## src/rtl/radix16_ntt_loader_if.sv

```systemverilog
// Stream bundle for the radix-16 NTT loader: one beat-wide input stream,
// one block-wide output stream and the sticky framing flag.
interface radix16_ntt_loader_if #(
    parameter int N = 17
);
    logic              in_valid;
    logic              in_ready;
    logic [N-1:0]      in_data;
    logic [N-1:0]      in_tf;
    logic              in_last;
    logic              out_valid;
    logic              out_ready;
    logic [16*N-1:0]   out_a;
    logic [15*N-1:0]   out_tf;
    logic              frame_err;

    // Loader side
    modport slave (
        input  in_valid, in_data, in_tf, in_last, out_ready,
        output in_ready, out_valid, out_a, out_tf, frame_err
    );

    // Producer / consumer side
    modport master (
        output in_valid, in_data, in_tf, in_last, out_ready,
        input  in_ready, out_valid, out_a, out_tf, frame_err
    );
endinterface

```

## src/rtl/radix16_ntt_loader.sv

```systemverilog
// Ping-pong block assembler feeding the radix-16 DIT NTT core; reduces each
// coefficient into [0,Q). Define RADIX16_LOADER_BITREV_EN for bit-reversed slots.
module radix16_ntt_loader #(
    parameter int N = 17,
    parameter int Q = 65537
) (
    input  logic                  clk,
    input  logic                  rst_n,
    radix16_ntt_loader_if.slave   bus
);
    localparam logic [N-1:0] Q_N = N'(Q);

    logic [3:0]   wr_cnt_q, wr_cnt_d;
    logic         wr_bank_q, wr_bank_d;
    logic         rd_bank_q, rd_bank_d;
    logic [1:0]   full_q, full_d;
    logic         frame_err_q, frame_err_d;

    logic         in_ready_w;
    logic         out_valid_w;
    logic         accept;
    logic         consume;
    logic [3:0]   slot;
    logic [N-1:0] coef_red;

    wire [16*N-1:0] out_a_w;
    wire [15*N-1:0] out_tf_w;

    function automatic logic [3:0] slot_of(input logic [3:0] k);
`ifdef RADIX16_LOADER_BITREV_EN
        return {k[0], k[1], k[2], k[3]};
`else
        return k;
`endif
    endfunction

    // Ready depends only on registered bank state, never on out_ready.
    assign in_ready_w  = ~full_q[wr_bank_q];
    assign out_valid_w = full_q[rd_bank_q];
    assign accept      = bus.in_valid & in_ready_w;
    assign consume     = out_valid_w & bus.out_ready;
    assign slot        = slot_of(wr_cnt_q);

    // Q > 2^(N-1), so a single conditional subtract lands in [0,Q).
    assign coef_red = (bus.in_data >= Q_N) ? (bus.in_data - Q_N) : bus.in_data;

    always_comb begin
        wr_cnt_d    = wr_cnt_q;
        wr_bank_d   = wr_bank_q;
        rd_bank_d   = rd_bank_q;
        full_d      = full_q;
        frame_err_d = frame_err_q;

        if (accept) begin
            wr_cnt_d = wr_cnt_q + 4'd1;
            if (bus.in_last != (wr_cnt_q == 4'd15)) begin
                frame_err_d = 1'b1;
            end
            if (wr_cnt_q == 4'd15) begin
                full_d[wr_bank_q] = 1'b1;
                wr_bank_d         = ~wr_bank_q;
            end
        end

        // A fill can only target an empty bank and a consume a full one,
        // so both updates may land on the same edge without conflict.
        if (consume) begin
            full_d[rd_bank_q] = 1'b0;
            rd_bank_d         = ~rd_bank_q;
        end
    end

    always_ff @(posedge clk or negedge rst_n) begin
        if (!rst_n) begin
            wr_cnt_q    <= 4'd0;
            wr_bank_q   <= 1'b0;
            rd_bank_q   <= 1'b0;
            full_q      <= 2'b00;
            frame_err_q <= 1'b0;
        end else begin
            wr_cnt_q    <= wr_cnt_d;
            wr_bank_q   <= wr_bank_d;
            rd_bank_q   <= rd_bank_d;
            full_q      <= full_d;
            frame_err_q <= frame_err_d;
        end
    end

    genvar gi;
    generate
        for (gi = 0; gi < 16; gi++) begin : g_slot
            logic [N-1:0] coef_q [0:1];
            logic [N-1:0] coef_d [0:1];
            logic         hit;

            assign hit = accept && (slot == 4'(gi));

            always_comb begin
                coef_d[0] = coef_q[0];
                coef_d[1] = coef_q[1];
                if (hit) begin
                    coef_d[wr_bank_q] = coef_red;
                end
            end

            always_ff @(posedge clk or negedge rst_n) begin
                if (!rst_n) begin
                    coef_q[0] <= '0;
                    coef_q[1] <= '0;
                end else begin
                    coef_q[0] <= coef_d[0];
                    coef_q[1] <= coef_d[1];
                end
            end

            assign out_a_w[gi*N +: N] = coef_q[rd_bank_q];

            // Slot 0 carries no twiddle into the core.
            if (gi > 0) begin : g_tf
                logic [N-1:0] tf_q [0:1];
                logic [N-1:0] tf_d [0:1];

                always_comb begin
                    tf_d[0] = tf_q[0];
                    tf_d[1] = tf_q[1];
                    if (hit) begin
                        tf_d[wr_bank_q] = bus.in_tf;
                    end
                end

                always_ff @(posedge clk or negedge rst_n) begin
                    if (!rst_n) begin
                        tf_q[0] <= '0;
                        tf_q[1] <= '0;
                    end else begin
                        tf_q[0] <= tf_d[0];
                        tf_q[1] <= tf_d[1];
                    end
                end

                assign out_tf_w[(gi-1)*N +: N] = tf_q[rd_bank_q];
            end
        end
    endgenerate

    assign bus.in_ready  = in_ready_w;
    assign bus.out_valid = out_valid_w;
    assign bus.out_a     = out_a_w;
    assign bus.out_tf    = out_tf_w;
    assign bus.frame_err = frame_err_q;
endmodule

```

## src/flat_wrapper.sv

```systemverilog
// flat-port wrapper written by rule: the top's interface ports become plain ports
module radix16_ntt_loader_flat 
#(
    parameter int N = 17,
    parameter int Q = 65537
)
  (clk, rst_n, bus_in_valid, bus_in_data, bus_in_tf, bus_in_last, bus_out_ready, bus_in_ready, bus_out_valid, bus_out_a, bus_out_tf, bus_frame_err);
  radix16_ntt_loader_if #(.N(N)) bus_i ();
  input  logic clk;
  input  logic rst_n;
  input wire logic [$bits(bus_i.in_valid)-1:0] bus_in_valid;
  input wire logic [$bits(bus_i.in_data)-1:0] bus_in_data;
  input wire logic [$bits(bus_i.in_tf)-1:0] bus_in_tf;
  input wire logic [$bits(bus_i.in_last)-1:0] bus_in_last;
  input wire logic [$bits(bus_i.out_ready)-1:0] bus_out_ready;
  output wire logic [$bits(bus_i.in_ready)-1:0] bus_in_ready;
  output wire logic [$bits(bus_i.out_valid)-1:0] bus_out_valid;
  output wire logic [$bits(bus_i.out_a)-1:0] bus_out_a;
  output wire logic [$bits(bus_i.out_tf)-1:0] bus_out_tf;
  output wire logic [$bits(bus_i.frame_err)-1:0] bus_frame_err;
  assign bus_i.in_valid = bus_in_valid;
  assign bus_i.in_data = bus_in_data;
  assign bus_i.in_tf = bus_in_tf;
  assign bus_i.in_last = bus_in_last;
  assign bus_i.out_ready = bus_out_ready;
  assign bus_in_ready = bus_i.in_ready;
  assign bus_out_valid = bus_i.out_valid;
  assign bus_out_a = bus_i.out_a;
  assign bus_out_tf = bus_i.out_tf;
  assign bus_frame_err = bus_i.frame_err;
  radix16_ntt_loader #(.N(N), .Q(Q)) u_core (.clk(clk), .rst_n(rst_n), .bus(bus_i));
endmodule
```

## config.mk

```make
export PLATFORM = ihp-sg13g2
export DESIGN_NAME = radix16_ntt_loader_flat
export DESIGN_NICKNAME = d
export VERILOG_FILES = /design/src/rtl/radix16_ntt_loader_if.sv /design/src/rtl/radix16_ntt_loader.sv /design/src/flat_wrapper.sv
export SDC_FILE = /design/constraint.sdc
export NUM_CORES = 2
export LEC_CHECK = 0
export BUFFER_PORTS_ARGS = -buffer_cell sg13g2_buf_2
export CELL_PAD_IN_SITES_DETAIL_PLACEMENT = 0
export CELL_PAD_IN_SITES_GLOBAL_PLACEMENT = 1
export CORE_MARGIN = 20
export CORE_UTILIZATION = 53
export CTS_CLUSTER_DIAMETER = 60
export CTS_CLUSTER_SIZE = 8
export DETAILED_ROUTE_END_ITERATION = 8
export HOLD_SLACK_MARGIN = 0.12
export PLACE_DENSITY_LB_ADDON = 0.1
export SETUP_SLACK_MARGIN = 0.5
export SYNTH_ARGS = -nofsm -noshare
export SYNTH_HDL_FRONTEND = slang
export SYNTH_SLANG_ARGS = --single-unit
```

## constraint.sdc

```tcl
create_clock -name clk -period 2.45 [get_ports clk]
set_input_delay 0.49 -clock clk [delete_from_list [all_inputs] [get_ports clk]]
set_output_delay 0.49 -clock clk [all_outputs]
set_load 0.02 [all_outputs]
```

==> reports/summary.log <==
INFO  floorplan      taps=0
INFO  timing         worst-slew-pin-transition=622.6ps
INFO  min_path       hold-path-endpoint=u_core.g_slot[14].coef_q[16]
INFO  cells_and_area share_of_cells_above_drive_strength_1=20.94%
INFO  power_and_ir_drop power.ir.vdd_worst=16.28mV
INFO  timing         setup-tns-final=0ps
INFO  yosys          ys_seq_area_share=60.71%
INFO  timing         worst_slack=568.3ps
INFO  drt            drt_pre_antenna_iters=5
INFO  grt            total_routing_usage_reported_by_global_routing=11.89%
INFO  power_and_ir_drop p_per_area=733.4mW/mm^2
INFO  timing         final_setup_violation_count=0
INFO  yosys          yosys-top-cells-area=dfrbpq_1, mux2_1, a21oi_1
INFO  grt            global_route_wire_length_before_repair=268.6mm
INFO  timing         final-max-slew-violation-count=0
INFO  critical_path  crit_path_end_kind=flip-flop
INFO  clock_network  clock_tree.buffer_depth=4
INFO  timing         slew_headroom=75.17%
INFO  cells_and_area most-common-layout-cells=dfrbpq_1, mux2_1, buf_2
INFO  yosys          yosys.area.top_type_share=60.71%
INFO  timing         fanout_violations=1
INFO  timing         final-hold-violation-count=0
INFO  critical_path  rr_endpoint=u_core.g_slot[4].coef_q[8]
INFO  floorplan      dieHeight=442.3microns
INFO  run_status     violations=max-fanout violations
INFO  floorplan      std_cell_rows=105
INFO  job            maxCapViolations=0
INFO  yosys          netlist_area=0.08578sqmm
INFO  critical_path  r2r_cells=9
INFO  min_path       worstHoldPathCells=2
INFO  place          gp_congestion=0.5597
INFO  yosys          postSynthCellCount=3774
INFO  clock_network  clock_tree.htree_level_count=5
INFO  yosys          ys_dominant_reg_cell=dfrbpq_1
INFO  critical_path  timing.setup.critical_path_class=reg2reg
INFO  drt            vias=31339
INFO  timing         time_the_worst_path_needs_with_i_o_delays_and_setup=1882ps
INFO  power_and_ir_drop static-leakage-power=4390nW
INFO  yosys          yosys_register_bits=1063
INFO  drt            drt-wirelength-per-cell=37.59microns
INFO  floorplan      start_util=53.80%
INFO  critical_path  r2r_start=u_core.wr_bank_q
INFO  clock_network  clock_sinks=1063
INFO  cells_and_area finish.net_count=4918
INFO  yosys          yosys.area.top_type=dfrbpq_1
INFO  cells_and_area finish.instance_area=0.1035sqmm
INFO  drt            post-route-drc-count=0
INFO  drt            vias_per_cell=6.366
INFO  timing         skew=9.645ps
INFO  clock_network  clock_latency=410ps
INFO  clock_network  tritoncts.num_buffers=190
INFO  floorplan      num_io_pins=569
INFO  clock_network  clk_pin_slew=20ps
INFO  min_path       hold_crit_class=reg2reg
INFO  clock_network  post_cts_hold_buffer_count=0
INFO  critical_path  critical_path_rt=2720ps
INFO  critical_path  critical_path_startpoint_category=flip-flop
INFO  grt            pin_count_of_the_biggest_net_entering_global_routing=17
INFO  drt            routed_wirelength=185.1mm
INFO  floorplan      die_width=442.3microns
INFO  timing         unrepaired_setup_endpoints_after_global_routing=yes
INFO  clock_network  root_buffer=buf_16
INFO  place          dpl_worst_slack=276.8ps
INFO  drt            first_iter_violations=1529
INFO  cells_and_area layout_commonest_cell=dfrbpq_1
INFO  yosys          mappedNetlistNets=3813
INFO  yosys          yosys.cell_types.count=31
INFO  floorplan      die-area=0.1956sqmm
INFO  grt            grt.overflow.total=0
INFO  yosys          avgSynthCellArea=22.73squm
INFO  timing         min_period_over_period=76.80%
INFO  drt            antenna_left=0
INFO  place          buffer_ports.inserted=568
INFO  grt            grt_antenna_before_repair=0
INFO  place          detailedPlacementHpwl=143.9mm
INFO  floorplan      floorplan.core_area=0.1595sqmm
INFO  timing         fmax=531.4MHz
INFO  clock_network  tritoncts=built
INFO  run_status     run_status=finished, violations left
INFO  place          dpl-instance-area=0.09296sqmm
INFO  cells_and_area syn2layout_area_growth=20.69%
INFO  critical_path  r2r_slack=570ps
INFO  grt            via_count_of_the_first_global_routing_pass=33934
INFO  critical_path  cp_data_arrival_time=2150ps
INFO  yosys          synth-warning-count=1
INFO  cells_and_area antenna_diode_count=0
INFO  min_path       startpoint_of_the_most_critical_hold_path=u_core.g_slot[14].coef_q[16]
INFO  critical_path  critical_path.max_fanout=8
flip-flops by register name, indices dropped and copies added (netlist names):
register and cells:
u_core.g_slot.coef_q 544, u_core.g_slot.g_tf.tf_q 510, u_core.slot 4, u_core.full_q 2, u_core.bus.frame_err 1, u_core.rd_bank_q 1, u_core.wr_bank_q 1
worst max-delay path by stage:
stage                                 from                            to
after global routing      u_core.wr_bank_q   u_core.g_slot[5].coef_q[18]
after global placement      bus_in_data[4]   u_core.g_slot[6].coef_q[30]
after detailed placement    bus_in_data[5]   u_core.g_slot[6].coef_q[13]
after floorplan             bus_in_data[5]  u_core.g_slot[11].coef_q[14]
final                     u_core.wr_bank_q    u_core.g_slot[4].coef_q[8]
after CTS                 u_core.rd_bank_q                 bus_out_a[79]
area by class of cell:
type,count,area (sq um)
fill,7198,55930
clock inverter,27,179.6
clock buffer,209,9371
timing repair buffer,1330,12510
multi-input combinational,2285,29340
sequential,1063,52080
inverter,9,48.99
cells by family (layout without fill, tap and decap cells):
| kind of cell | count (synthesis) | in the layout | synth area share, % |
|---|---|---|---|
| xor+xnor | 9 | 9 | 0.1523 |
| mux | 1040 | 1040 | 22.00 |
| buf+inv | 426 | 1575 | 5.178 |
| compound gates | 567 | 567 | 6.005 |
| flops | 1063 | 1063 | 60.71 |
| simple gates | 669 | 669 | 5.962 |
what timing repair did:
item,in CTS,in global routing
hold endpoints to repair,0,0
endpoints found under the setup margin,545,374
setup buffers,2,5
gates resized for setup,109,65
stage by stage:
step           hold WS [ps]  cells  power, mW  utilization (%)
6_report              278.6   4923      75.93            64.93
3_5_place_dp          275.3   4680      57.47            58.30
2_1_floorplan         261.8   3774      48.67                -
5_1_grt               221.5   4923      78.71            64.93
4_1_cts               219.0   4918      75.83            64.60
3_3_place_gp          270.2   4678      57.18            58.29
critical path, stage by stage (launching register included):
cell	delay (ps)
dfrbpq_1	230
mux2_1	220
buf_1	170
nor2_2	180
buf_2	170
buf_1	190
nand2_1	270
buf_1	210
nand2_1	70
o21ai_1	50
Yosys cell counts (6+ instances only):
cell type	count
dfrbpq_1	1063
mux2_1	1040
a21oi_1	318
nor2_1	307
nand2_1	278
o21ai_1	247
buf_1	168
buf_2	148
buf_4	68
and2_1	34
buf_8	30
nor3_1	10
inv_1	9
nand3_1	8
nor2b_1	6
per-layer routing:
| layer | track usage, % | share of wire (%) | wire (microns) | up-vias |
|---|---|---|---|---|
| Metal5 | 0 | 0.0092 | 17 | - |
| Metal4 | 0.1701 | 1.4 | 2501 | 4 |
| Metal2 | 27.72 | 51 | 95150 | 14929 |
| Metal1 | - | - | - | 16096 |
| Metal3 | 20.33 | 47 | 87390 | 310 |
where the power goes:
| part | internal (mW) | switching, mW |
|---|---|---|
| combinational | 10.8 | 11.1 |
| clock | 12.3 | 5.63 |
| sequential | 33.7 | 2.40 |
No activity file was read; power rests on OpenSTA's default activity.
